[src/rtl/cpu_run_ctrl.sv]
// cpu_run_ctrl: run/step/breakpoint sequencer gating the GB CPU clock enable.
// Optional feature macro: BREAKPOINT_EN (PC breakpoint with skip-after-resume).
module cpu_run_ctrl #(
  parameter int DIV_W = 16,
  parameter int CNT_W = 32
) (
  input  logic             clk,
  input  logic             rst_n,
  input  logic             run_req,
  input  logic             stop_req,
  input  logic             step_req,
  input  logic             bp_valid,
  input  logic [15:0]      bp_addr,
  input  logic [15:0]      dbg_pc,
  input  logic             dbg_instruction_retired,
  input  logic             dbg_halted,
  output logic             cpu_ce,
  output logic [2:0]       state,
  output logic [CNT_W-1:0] retire_cnt
);

  localparam logic [2:0] ST_PAUSED = 3'd0;
  localparam logic [2:0] ST_RUN    = 3'd1;
  localparam logic [2:0] ST_STEP   = 3'd2;
  localparam logic [2:0] ST_HALTED = 3'd3;
`ifdef BREAKPOINT_EN
  localparam logic [2:0] ST_BREAK  = 3'd4;
`endif

  logic [DIV_W-1:0] presc_r;
  logic [2:0]       state_r;
  logic [2:0]       state_nxt_s;
  logic             ce_q_r;
  logic [CNT_W-1:0] retire_cnt_r;
  logic             tick_s;
  logic             ret_seen_s;
  logic             bp_hit_s;

  assign tick_s     = (presc_r == {DIV_W{1'b1}});
  assign cpu_ce     = tick_s & ((state_r == ST_RUN) | (state_r == ST_STEP));
  // The CPU reports retirement one cycle after the edge we enabled.
  assign ret_seen_s = ce_q_r & dbg_instruction_retired;
  assign state      = state_r;
  assign retire_cnt = retire_cnt_r;

`ifdef BREAKPOINT_EN
  logic skip_bp_r;
  logic skip_set_s;

  assign bp_hit_s   = bp_valid & (dbg_pc == bp_addr) & ~skip_bp_r;
  assign skip_set_s = (state_r == ST_BREAK) & ~stop_req & (run_req | step_req);

  // Resuming from a break ignores the breakpoint for exactly one retirement.
  always_ff @(posedge clk or negedge rst_n) begin
    if (!rst_n) begin
      skip_bp_r <= 1'b0;
    end else if (skip_set_s) begin
      skip_bp_r <= 1'b1;
    end else if (ret_seen_s) begin
      skip_bp_r <= 1'b0;
    end else begin
      skip_bp_r <= skip_bp_r;
    end
  end
`else
  logic unused_bp_s;

  assign unused_bp_s = ^{bp_valid, bp_addr, dbg_pc};
  assign bp_hit_s    = 1'b0;
`endif

  // Free-running prescaler, enable pipeline and retired-instruction counter.
  always_ff @(posedge clk or negedge rst_n) begin
    if (!rst_n) begin
      presc_r      <= {DIV_W{1'b0}};
      ce_q_r       <= 1'b0;
      retire_cnt_r <= {CNT_W{1'b0}};
    end else begin
      presc_r <= presc_r + DIV_W'(1);
      ce_q_r  <= cpu_ce;
      if (ret_seen_s) begin
        retire_cnt_r <= retire_cnt_r + CNT_W'(1);
      end else begin
        retire_cnt_r <= retire_cnt_r;
      end
    end
  end

  // Next-state decode; stop outranks run, run outranks step.
  always_comb begin
    state_nxt_s = state_r;
    case (state_r)
      ST_PAUSED: begin
        if (stop_req) begin
          state_nxt_s = ST_PAUSED;
        end else if (run_req) begin
          state_nxt_s = ST_RUN;
        end else if (step_req) begin
          state_nxt_s = ST_STEP;
        end else begin
          state_nxt_s = ST_PAUSED;
        end
      end
      ST_RUN: begin
        if (stop_req) begin
          state_nxt_s = ST_PAUSED;
        end else if (dbg_halted) begin
          state_nxt_s = ST_HALTED;
`ifdef BREAKPOINT_EN
        end else if (ret_seen_s & bp_hit_s) begin
          state_nxt_s = ST_BREAK;
`endif
        end else begin
          state_nxt_s = ST_RUN;
        end
      end
      ST_STEP: begin
        if (stop_req) begin
          state_nxt_s = ST_PAUSED;
        end else if (dbg_halted) begin
          state_nxt_s = ST_HALTED;
        end else if (ret_seen_s) begin
          state_nxt_s = ST_PAUSED;
        end else begin
          state_nxt_s = ST_STEP;
        end
      end
      ST_HALTED: begin
        state_nxt_s = ST_HALTED;
      end
`ifdef BREAKPOINT_EN
      ST_BREAK: begin
        if (stop_req) begin
          state_nxt_s = ST_PAUSED;
        end else if (run_req) begin
          state_nxt_s = ST_RUN;
        end else if (step_req) begin
          state_nxt_s = ST_STEP;
        end else begin
          state_nxt_s = ST_BREAK;
        end
      end
`endif
      default: begin
        state_nxt_s = ST_PAUSED;
      end
    endcase
  end

  // State register.
  always_ff @(posedge clk or negedge rst_n) begin
    if (!rst_n) begin
      state_r <= ST_PAUSED;
    end else begin
      state_r <= state_nxt_s;
    end
  end

`ifndef BREAKPOINT_EN
  logic unused_hit_s;
  assign unused_hit_s = bp_hit_s;
`endif

endmodule

[config.mk]
export PLATFORM = ihp-sg13g2
export DESIGN_NAME = cpu_run_ctrl
export DESIGN_NICKNAME = d
export VERILOG_FILES = /design/src/rtl/cpu_run_ctrl.sv
export SDC_FILE = /design/constraint.sdc
export NUM_CORES = 1
export LEC_CHECK = 0
export ABC_AREA = 1
export BUFFER_PORTS_ARGS = -buffer_cell sg13g2_buf_4
export CORE_MARGIN = 22
export CORE_UTILIZATION = 30
export DETAILED_ROUTE_END_ITERATION = 7
export PLACE_DENSITY = 0.57
export REMOVE_ABC_BUFFERS = 1
export SLEW_MARGIN = 25
export SYNTH_ARGS = -nofsm -noshare
export SYNTH_HDL_FRONTEND = slang
export SYNTH_SLANG_ARGS = --single-unit
[constraint.sdc]
create_clock -name clk -period 2 [get_ports clk]
set_input_delay 0.4 -clock clk [delete_from_list [all_inputs] [get_ports clk]]
set_output_delay 0.4 -clock clk [all_outputs]
set_load 0.1 [all_outputs]
---- Word level (Yosys, flattened, before mapping) ----
Cells that the tools add are included.
cells by class
  add/sub/neg operators ................... 2
  eq/ne operators ......................... 4
  muxes and demuxes ....................... 9
  bitwise operators ....................... 3
  reductions and logical operators ........ 1
operators with widths
  kind                   count
  $add 32x1->32 const B  1
  $add 16x1->16 const B  1
  $eq 16x16->1 const B   1
  $mux 2                 8
  $pmux 3 s4             1
  $eq 3x2->1 const B     2
  $eq 3x1->1 const B     1
  $logic_not 3->1        1
  $and 1x1->1            2
  $or 1x1->1             1
word-level totals
  bits in registers ....................... 52
  output and inout port bits .............. 36
  logic and storage cells ................. 23

---- Depth between registers and ports, before layout ----
Gate-level depths: netlist (run 1).
  depth in word-level cells ............... 5
  gate-level depth with buffers ........... 15
  gate-level depth less buffers ........... 15

---- Worst setup path after synthesis (run 1) ----
No wires, ideal clock.
  path kind ............................... register -> output
  start point ............................. reg presc_r[0]
  end point ............................... out cpu_ce
  arrival ................................. 2,231 ps
  data required time ...................... 1,600 ps
  path slack .............................. -631 ps
  cell stages (with the launch flop) ...... 15
  path buffers ............................ 0
  cells stage by stage .................... dfrbpq_1 nand3_1 nor2b_2 nand2_2 nor2b_1 nand2_2 nor2b_2 nand2_2 nor2b_1 nand2_2 nor2b_2 nand2_2 nor2b_1 nand2_2 nor3_1
on the way
  longest elaborated chain between the ends .. 2
RTL lines
  item                    RTL line  source
  start, declared         30        logic [DIV_W-1:0] presc_r;
  start signal, assigned  75        presc_r <= {DIV_W{1'b0}};
  start signal, assigned  79        presc_r <= presc_r + DIV_W'(1);
  $eq 16x16->1            39        assign tick_s = (presc_r == {DIV_W{1'b1}});
  $and 1x1->1             40        assign cpu_ce = tick_s & ((state_r == ST_RUN) | (state_r == ST_STEP));
  end, declared           17        output logic cpu_ce,
Every way passes these cells.

---- Worst setup path after layout (run 1) ----
  start point ............................. reg presc_r[2]
  end point ............................... out cpu_ce
The elaborated chain is that of the path after synthesis.

==> metrics.cfg, run 1 <==
[timing]
post-route-period-util_pct = 102.6
slew_violations = 0
hold_violations = 0
rsz0062_at_grt = true
setup_violations = 1
setup_slack_ns = -0.05158
worst_pin_slew_ns = 0.2144
whs_ns = 0.2802
finClkSkew_ns = 0.005804
clock.fmax_mhz = 487.4
timing.setup.tns_ns = -0.05158
drv_fanout = 0
max-slew-margin-rel_pct = 91.45
finalCriticalPeriod_ns = 2.052

[floorplanning]
n_tap_cell = 0
io_pins = 76
coreArea_um2 = 13120
die_h_um = 159.8
start_util_pct = 30.66
dieArea_um2 = 25530
rows = 30
dieWidth_um = 159.8

[finish]
fin_util_pct = 40.30
design_area_um2 = 5287
register_area_um2 = 2500
fillCellCount = 799
num-nets-final = 341
insertedDiodeCount = 0
drive_gt1_share_pct = 30.26
syn2layout_area_growth_pct = 31.44
multi_input_area_um2 = 1417

[clock_tree]
htreeDepth = 3
tritoncts = done
clkLatencyLatePin_ns = 0.24
root_buffer = buf_4
ctsLongestPathBuffers = 2
cts.clk_slew.worst_paths_ns = 0.05
cts_hold_buf = 0
cts_sinks = 51
numCtsBuffers = 9

[logic_synthesis]
syn-cell-area_um2 = 4023
synth_seq_cells = 51
synth.largest_area_cell = dfrbpq_1
ys_types = 23
synth.yosys.seq_area_share_pct = 62.11
netlist_top_cells_count = dfrbpq_1 (51), xnor2_1 (22), inv_1 (19)
synth_area_leaders = dfrbpq_1 (62%), xnor2_1 (7.9%), xor2_1 (5.4%), nand2_2 (3.2%), nor2b_1 (2.7%)
avgSynthCellArea_um2 = 20.21
yosys_warnings = 1
yosysMostFrequentCell = dfrbpq_1
synth_top_area_share_pct = 62.11
synth_flop_cell = dfrbpq_1
synth_cells = 199

[routing]
wl_um = 6720
first_pass_iters = 4
vias = 1521
drtIter0Drc = 51
vias_per_cell = 5.003
antenna_left = 0
drc = 0
wire_per_inst_um = 22.11

[critical_path]
cp-start-kind = flop
crit_arrival_ns = 1.65
critical_path_class = flop to output pin
path_max_fanout = 2
path_cells = nand3_1 > nor2b_2 > buf_2 > nand2_2 > nor2b_2 > nand2_2 > nor2b_2 > nand2_2 > nor2b_2 > nand2_2 > nor2b_2 > nand2_2 > nor2b_2 > nand2_2 > nor3_2 > buf_8
ff2ff_setup_slack_ns = 0.04
critPathSlowestCell = dfrbpq_2
worstSetupEndpointType = output pin
worst_path_largest_cell_delay_ns = 0.20
required_ns = 1.60

[power]
power_density_nw_per_um2 = 365.1
pwr-share-clk_pct = 20.7
p_leak_nw = 525.1
p_switching_w = 0.0003425
irDropWorstVdd_v = 0.005975
power.share.combinational_pct = 7.1
power_frac_seq_pct = 72.3
p_int_w = 0.001587
switching_share_pct = 17.74

[hold_path]
hp-class = flop to flop

[placement]
place_worst_setup_slack_ns = -0.05997
port-buffer-count = 41
gp_congestion = 0.5146
dp.final_hpwl_um = 4868
dpl_cell_area_um2 = 4727

[global_routing]
grt_pass1_vias = 1717
antenna_found_initial = 0
grt_max_degree = 9
overflow = 0
track_usage_pct = 3.828
grt_pass1_wl_um = 10790

[outcome]
status = finished with violations
violations = setup timing

[job]
drv_cap = 0

==> sequential cells by signal, indices dropped and copies added, names as in the netlist <==
name,count
presc_r,16
retire_cnt,32
state,2
ce_q_r,1
==> layout by cell type, fill, tap and decap left out, types with 3 or more instances in the layout <==
cell type / synthesis / layout
a21oi_1: 8 / 8
buf_1: 1 / 41
buf_2: 0 / 3
buf_4: 0 / 49
buf_8: 0 / 8
dfrbpq_1: 51 / 50
inv_1: 19 / 24
nand2_1: 13 / 13
nand2_2: 12 / 12
nand3_1: 6 / 6
nand4_1: 4 / 4
nor2_1: 11 / 11
nor2_2: 3 / 3
nor2b_1: 12 / 9
nor2b_2: 6 / 9
nor3_2: 3 / 4
o21ai_1: 5 / 5
xnor2_1: 22 / 22
xor2_1: 15 / 15
==> logic make-up after synthesis <==
kind of cell	count (synthesis)	synth area share [%]
compound gates	14	3.202
xor+xnor	37	13.35
other cells	1	0.1804
flops	51	62.11
simple gates	75	18.22
buf+inv	21	2.932
==> what timing repair did <==
| action | 4_1_cts | 5_1_grt |
|---|---|---|
| pin swaps | 2 | 2 |
| setup endpoints to repair | 1 | 2 |
| gates resized for setup | 5 | 12 |
| setup buffers | 34 | 7 |
==> power groups by stage <==
stage	registers (W)	logic [W]	clock network, W
after floorplan	0.00147	0.0000284	0
after global placement	0.00141	0.000135	0
after detailed placement	0.00141	0.000136	0
after CTS	0.00139	0.000138	0.000411
after global routing	0.00139	0.000144	0.000449
final	0.00139	0.000136	0.000399
==> final cells by class <==
cell class | count | share of cell area [%]
flip-flops and latches | 51 | 47.29
multi-input cells | 126 | 26.80
repair buffers | 92 | 20.69
clock buffers | 9 | 2.471
inverters | 20 | 2.093
clock inverters | 5 | 0.5148
tie cells | 1 | 0.1373
==> per-stage QoR <==
stage                     instances  total power [W]
after CTS                       302         0.001944
after floorplan                 198         0.001497
after global placement          255         0.001549
after global routing            304         0.001988
after detailed placement        255         0.001550
final                           304         0.001930
==> final timing paths <==
| path | startpoint | endpoint | cells after the start |
|---|---|---|---|
| min in group asynchronous | rst_n | state[0] | 1 |
| max in group asynchronous | rst_n | retire_cnt[18] | 3 |
| max | presc_r[2] | cpu_ce | 16 |
| min | presc_r[13] | presc_r[13] | 1 |
| min reg2reg | presc_r[13] | presc_r[13] | 1 |
| max reg2reg | presc_r[2] | presc_r[4] | 23 |
==> layer usage <==
layer | global-route usage (%) | wire length [µm] | up-vias
Metal1 | - | - | 878
Metal2 | 9.299 | 3542 | 636
Metal3 | 6.348 | 3137 | 7
Metal4 | 0 | 40 | 0
Metal5 | 0 | 0 | -
==> critical path, delay by kind of cell (launching register included) <==
family,cells,cell delay (ns)
simple gates,14,0.99
flops,1,0.20
buf+inv,2,0.23
(Power assumes the default switching activity.)
==> inputs of run 2 (changes only) <==
--- a/config.mk
+++ b/config.mk
@@ -5,7 +5,6 @@
 export SDC_FILE = /design/constraint.sdc
 export NUM_CORES = 1
 export LEC_CHECK = 0
-export ABC_AREA = 1
 export BUFFER_PORTS_ARGS = -buffer_cell sg13g2_buf_4
 export CORE_MARGIN = 22
 export CORE_UTILIZATION = 30
==> run 2 against run 1 <==
  * The flow now finishes without violations
  * Clock skew fell by 0.0022 ns
  * First-iteration DRC count fell by 18%
  * Utilization fell by 3.2 points
  * Via count rose by 2.2%
  * Register-to-register slack improved by 0.62 ns
  * Synthesized cell count fell by 1.5%
  * Sequential power barely moved
  * Die area rose by 1.7%
  * Largest cell class unchanged
  * Largest power group unchanged
==> metrics.cfg, run 2 <==
[critical_path]
rr_endpoint = retire_cnt[13]  ; was presc_r[4]
crit_arrival_ns = 1.38  ; was 1.65 ns
critical_path_class = flop to output pin  ; unchanged
cp-start-kind = flop  ; unchanged
worstReg2RegStart = retire_cnt[0]  ; was presc_r[2]
reg2reg_depth = 4  ; was 23
ff2ff_setup_slack_ns = 0.66  ; was 0.04 ns
worstSetupEndpointType = output pin  ; unchanged
path_max_fanout = 4  ; was 2
required_ns = 1.60  ; about the same

[clock_tree]
ctsLongestPathBuffers = 2  ; unchanged
cts.clk_slew.worst_paths_ns = 0.05  ; about the same
root_buffer = buf_4  ; unchanged
numCtsBuffers = 9  ; unchanged
cts_hold_buf = 0  ; unchanged
cts_resized = 0  ; was 5
htreeDepth = 3  ; unchanged
cts_sinks = 51  ; unchanged
tritoncts = done  ; unchanged
clkLatencyLatePin_ns = 0.23  ; was 0.24 ns

[global_routing]
grt_pass1_vias = 1694  ; was 1717
grt_pass1_wl_um = 10870  ; was 10790 µm
track_usage_pct = 3.839  ; was 3.828%
antenna_found_initial = 0  ; unchanged
grt_max_degree = 9  ; unchanged
overflow = 0  ; unchanged

[power]
power_density_nw_per_um2 = 380.7  ; was 365.1 nW/µm²
finalPower_w = 0.001871  ; was 0.001930 W
irDropWorstVdd_v = 0.008168  ; was 0.005975 V
p_leak_nw = 544.1  ; was 525.1 nW

[logic_synthesis]
avgSynthCellArea_um2 = 21.00  ; was 20.21 µm²
netlist_top_cells_count = dfrbpq_1 (51), xnor2_1 (32), nand2_1 (17)  ; was dfrbpq_1 (51), xnor2_1 (22), inv_1 (19)
syn-cell-area_um2 = 4117  ; was 4023 µm²
ys_types = 23  ; unchanged
synth.yosys.seq_area_share_pct = 60.69  ; was 62.11%
synth_seq_cells = 51  ; unchanged
synth_cells = 196  ; was 199
yosysMostFrequentCell = dfrbpq_1  ; unchanged
synth_area_leaders = dfrbpq_1 (61%), xnor2_1 (11%), xor2_1 (5.6%), nand4_1 (3.4%), nand2_1 (3.0%)  ; was dfrbpq_1 (62%), xnor2_1 (7.9%), xor2_1 (5.4%), nand2_2 (3.2%), nor2b_1 (2.7%)
synth_top_area_share_pct = 60.69  ; was 62.11%
yosys_warnings = 1  ; unchanged
synth.largest_area_cell = dfrbpq_1  ; unchanged
synth_flop_cell = dfrbpq_1  ; unchanged

[timing]
whs_ns = 0.2848  ; was 0.2802 ns
setup_slack_ns = 0.2204  ; was -0.05158 ns
post-route-period-util_pct = 88.98  ; was 102.6%
worst_pin_slew_ns = 0.3403  ; was 0.2144 ns
slew_violations = 0  ; unchanged
setup_violations = 0  ; was 1
max-slew-margin-rel_pct = 86.43  ; was 91.45%
hold_violations = 0  ; unchanged
rsz0062_at_grt = false  ; was true
finalCriticalPeriod_ns = 1.780  ; was 2.052 ns
clock.fmax_mhz = 561.9  ; was 487.4 MHz
drv_fanout = 0  ; unchanged
finClkSkew_ns = 0.003586  ; was 0.005804 ns

[routing]
vias_per_cell = 6.023  ; was 5.003
antenna_left = 0  ; unchanged
vias = 1554  ; was 1521
drtIter0Drc = 42  ; was 51
wire_per_inst_um = 26.48  ; was 22.11 µm
first_pass_iters = 4  ; unchanged
drc = 0  ; unchanged
wl_um = 6833  ; was 6720 µm

[floorplanning]
die_h_um = 161.1  ; was 159.8 µm
dieArea_um2 = 25970  ; was 25530 µm²
io_pins = 76  ; unchanged
dieWidth_um = 161.1  ; was 159.8 µm
n_tap_cell = 0  ; unchanged
rows = 30  ; unchanged
coreArea_um2 = 13230  ; was 13120 µm²
start_util_pct = 31.12  ; was 30.66%

[hold_path]
hp-class = flop to flop  ; unchanged
hold_depth = 1  ; unchanged
hp-start = presc_r[14]  ; was presc_r[13]
hold_path_end = presc_r[14]  ; was presc_r[13]

[finish]
insertedDiodeCount = 0  ; unchanged
design_area_um2 = 4913  ; was 5287 µm²
final_cell_mix = dfrbpq_1 (51), buf_4 (50), xnor2_1 (32), nand2_1 (17), xor2_1 (16)  ; was dfrbpq_1 (50), buf_4 (49), buf_1 (41), inv_1 (24), xnor2_1 (22)
register_area_um2 = 2498  ; was 2500 µm²
syn2layout_area_growth_pct = 19.35  ; was 31.44%
drive_gt1_share_pct = 20.54  ; was 30.26%
fillCellCount = 838  ; was 799
final_common_cell = dfrbpq_1  ; unchanged
num-nets-final = 295  ; was 341
multi_input_area_um2 = 1526  ; was 1417 µm²
largest_reg_flops = 32  ; unchanged
fin_util_pct = 37.15  ; was 40.30%

[outcome]
status = finished, final reports clean  ; was finished with violations

[placement]
place_worst_setup_slack_ns = 0.4097  ; was -0.05997 ns
port-buffer-count = 41  ; unchanged
dp.final_hpwl_um = 5324  ; was 4868 µm
gp_congestion = 0.5335  ; was 0.5146
dpl_cell_area_um2 = 4741  ; was 4727 µm²

[job]
drv_cap = 0  ; unchanged

[run 2: cell types whose count changed after synthesis, moves of 4 or more]
| cell | before | now |
|---|---|---|
| nand2_2 | 12 | 0 |
| inv_1 | 19 | 9 |
| xnor2_1 | 22 | 32 |
| nor4_1 | 0 | 6 |
| nand3_1 | 6 | 12 |
| nor2b_1 | 12 | 1 |
| nor2b_2 | 6 | 0 |
| and4_1 | 0 | 6 |
| a21oi_1 | 8 | 1 |
| nand4_1 | 4 | 13 |
| nor2_1 | 11 | 6 |
| nand2_1 | 13 | 17 |
| nor3_1 | 2 | 8 |
[run 2: cell families after synthesis]
group	Yosys count	share of synthesized area (%)
other cells	1	0.1763
flops	51	60.69
buf+inv	13	2.071
xor+xnor	48	16.92
simple gates	78	18.77
compound gates	5	1.366
[run 2: layout make-up]
type	instances	area share (%)
inverter	9	0.9970
tie	1	0.1477
sequential	51	50.85
clock inverter	5	0.5539
timing repair buffer	52	13.74
multi-input combinational	131	31.06
clock buffer	9	2.659
[run 2: stage by stage]
stage                     setup TNS, ns  std cells
final                                 0        258
after global routing                  0        258
after CTS                             0        256
after detailed placement              0        242
after global placement                0        242
after floorplan                 -0.4455        192
[run 2: critical path, cell delays in order (launching register included)]
cell and delay [ns]:
dfrbpq_1 0.23, nand4_1 0.20, nor3_1 0.18, nand3_1 0.15, nor3_1 0.17, buf_4 0.21
[run 2: layer usage]
metal / wire, µm / track usage, %
Metal2: 3386 / 8.643
Metal3: 3361 / 6.885
Metal4: 85 / 0
Metal5: 0 / 0
[run 2: worst max-delay path by stage]
| stage | slack [ns] | end | depth (start not counted) | from |
|---|---|---|---|---|
| after global placement | 0.43 | cpu_ce | 5 | presc_r[0] |
| final | 0.22 | cpu_ce | 5 | presc_r[1] |
| after global routing | 0.04 | cpu_ce | 5 | presc_r[1] |
| after floorplan | -0.22 | cpu_ce | 4 | presc_r[0] |
| after CTS | 0.13 | cpu_ce | 5 | presc_r[0] |
| after detailed placement | 0.41 | cpu_ce | 5 | presc_r[0] |
[run 2: what timing repair did]
item,CTS,global route
endpoints found under the hold margin,0,0
endpoints found under the setup margin,0,1
setup buffers,0,2
[run 2: report_power, final]
group	total (W)	switching, W	internal (W)
combinational	0.0000987	0.0000701	0.0000286
sequential	0.00138	0.0000135	0.00137
clock	0.000390	0.000216	0.000173
==> inputs of run 3 (changes only) <==
--- a/config.mk
+++ b/config.mk
@@ -6,10 +6,11 @@
 export NUM_CORES = 1
 export LEC_CHECK = 0
 export BUFFER_PORTS_ARGS = -buffer_cell sg13g2_buf_4
+export CORE_ASPECT_RATIO = 1.2
 export CORE_MARGIN = 22
-export CORE_UTILIZATION = 30
+export CORE_UTILIZATION = 51
 export DETAILED_ROUTE_END_ITERATION = 7
-export PLACE_DENSITY = 0.57
+export PLACE_DENSITY = 0.86
 export REMOVE_ABC_BUFFERS = 1
 export SLEW_MARGIN = 25
 export SYNTH_ARGS = -nofsm -noshare
==> run 3 against run 2 <==
  * Combinational power up 0.7%
  * Routed wire length down 4.4%
  * Sequential power about the same
  * Sequential cell count unchanged
  * Critical path type unchanged
  * First-iteration DRC count up 64%
  * Register-to-register slack worse by 0.06 ns
  * Sequential share of layout area down 0.075 points
  * Clock skew up 0.0011 ns
  * Utilization up 27 points
  * Count of clock-buffer cells in the layout unchanged
  * Clock power down 2%
==> metrics.cfg, run 3 (same netlist as run 2, synthesis figures left out) <==
[critical_path]
crit_buf_inv = 1  ; unchanged
crit_arrival_ns = 1.40  ; was 1.38 ns
cp-start-kind = flop  ; unchanged
path_cells = nand4_1 > nor3_1 > nand3_1 > nor3_1 > buf_4  ; unchanged
critical_path_class = flop to output pin  ; unchanged
path_max_fanout = 5  ; was 4
worstSetupEndpointType = output pin  ; unchanged
path_common_cell = nor3_1  ; unchanged
required_ns = 1.60  ; about the same
cpLargestDelayFamily = simple AND/OR/NAND/NOR gates  ; unchanged
worst_path_largest_cell_delay_ns = 0.24  ; was 0.23 ns
critPathSlowestCell = dfrbpq_1  ; unchanged

[global_routing]
grt_pass1_wl_um = 10300  ; was 10870 µm
track_usage_pct = 5.263  ; was 3.839%
antenna_found_initial = 0  ; unchanged
grt_max_degree = 9  ; unchanged
grt_pass1_vias = 1560  ; was 1694
overflow = 0  ; unchanged

[routing]
antenna_left = 0  ; unchanged
vias_per_cell = 6.027  ; was 6.023
vias = 1561  ; was 1554
wl_um = 6535  ; was 6833 µm
drc = 0  ; unchanged
drtIter0Drc = 69  ; was 42
first_pass_iters = 4  ; unchanged
wire_per_inst_um = 25.23  ; was 26.48 µm

[timing]
post-route-period-util_pct = 90.09  ; was 88.98%
hold_violations = 0  ; unchanged
timing.setup.tns_ns = 0  ; unchanged
finalCriticalPeriod_ns = 1.802  ; was 1.780 ns
slew_violations = 0  ; unchanged
setup_violations = 0  ; unchanged
clock.fmax_mhz = 555.0  ; was 561.9 MHz
drv_fanout = 0  ; unchanged
worst_pin_slew_ns = 0.3816  ; was 0.3403 ns
rsz0062_at_grt = false  ; unchanged
whs_ns = 0.2895  ; was 0.2848 ns
max-slew-margin-rel_pct = 84.78  ; was 86.43%
finClkSkew_ns = 0.004731  ; was 0.003586 ns

[power]
power_density_nw_per_um2 = 378.6  ; was 380.7 nW/µm²
irDropWorstVdd_v = 0.003093  ; was 0.008168 V
p_leak_nw = 205.2  ; was 544.1 nW

[clock_tree]
root_buffer = buf_4  ; unchanged
htreeDepth = 3  ; unchanged
cts.clk_slew.worst_paths_ns = 0.05  ; about the same
cts_sinks = 51  ; unchanged
cts_hold_buf = 0  ; unchanged
ctsLongestPathBuffers = 2  ; unchanged
tritoncts = done  ; unchanged
numCtsBuffers = 9  ; unchanged
cts_resized = 0  ; unchanged
cts_setup_buffers = 0  ; unchanged
clkLatencyLatePin_ns = 0.23  ; about the same

[finish]
final_common_cell = dfrbpq_1  ; unchanged
design_area_um2 = 4921  ; was 4913 µm²
largest_reg_flops = 32  ; unchanged
syn2layout_area_growth_pct = 19.52  ; was 19.35%
drive_gt1_share_pct = 20.46  ; was 20.54%
instances_no_fill = 259  ; was 258
insertedDiodeCount = 0  ; unchanged
final_cell_mix = dfrbpq_1 (51), buf_4 (50), xnor2_1 (32), nand2_1 (17), xor2_1 (16)  ; unchanged
num-nets-final = 296  ; was 295

[placement]
dpl_cell_area_um2 = 4763  ; was 4741 µm²
dp.final_hpwl_um = 5234  ; was 5324 µm
placedCellCount = 245  ; was 242
gp_congestion = 0.5426  ; was 0.5335
port-buffer-count = 41  ; unchanged

[floorplanning]
start_util_pct = 53.39  ; was 31.12%
dieWidth_um = 126.0  ; was 161.1 µm
n_tap_cell = 0  ; unchanged
coreArea_um2 = 7711  ; was 13230 µm²
die_h_um = 142.4  ; was 161.1 µm
dieArea_um2 = 17950  ; was 25970 µm²
rows = 25  ; was 30
io_pins = 76  ; unchanged

[hold_path]
hp-class = flop to flop  ; unchanged

[job]
drv_cap = 0  ; unchanged

[outcome]
status = finished, final reports clean  ; unchanged

run 3: final timing paths:
| check | start | end | slack, ns | depth (start not counted) |
|---|---|---|---|---|
| setup / recovery | presc_r[0] | cpu_ce | 0.20 | 5 |
| hold / removal | presc_r[7] | presc_r[7] | 0.29 | 1 |
| setup reg to reg | retire_cnt[0] | retire_cnt[26] | 0.60 | 4 |
| hold reg to reg | presc_r[7] | presc_r[7] | 0.29 | 1 |
| max in group asynchronous | rst_n | retire_cnt[11] | 1.11 | 3 |
| min in group asynchronous | rst_n | state[0] | 0.37 | 1 |
run 3: cell type report:
class                      count  area [µm²]
clock buffer                   9       130.6
tie                            1       7.258
sequential                    51        2498
fill                         376        2791
clock inverter                 5       27.22
multi-input combinational    131        1526
inverter                       9       48.99
timing repair buffer          53       682.2
run 3: metrics by stage:
step	worst slack (ns)	utilization, %	total power (W)
after global routing	0.04950	63.81	0.001916
after CTS	0.1671	63.81	0.001881
after global placement	0.3772	61.76	0.001499
final	0.1981	63.81	0.001863
after floorplan	-0.2237	-	0.001459
after detailed placement	0.3720	61.76	0.001501
run 3: worst reg2reg max path: cells and delay by family, from the launching register on:
kind	cells	stage delay, ns
simple gates	3	0.90
flops	1	0.24
xor+xnor	1	0.14
run 3: report_power, final:
part           switching, W  internal [W]
combinational     0.0000696     0.0000297
clock              0.000208      0.000173
sequential        0.0000130       0.00137
total              0.000291       0.00157
run 3: metal layers:
metal | up-vias | wire length, µm | track usage [%]
Metal4 | 0 | 187 | 0
Metal5 | - | 0 | 0
Metal3 | 33 | 2920 | 8.322
Metal1 | 840 | - | -
Metal2 | 688 | 3427 | 13.39
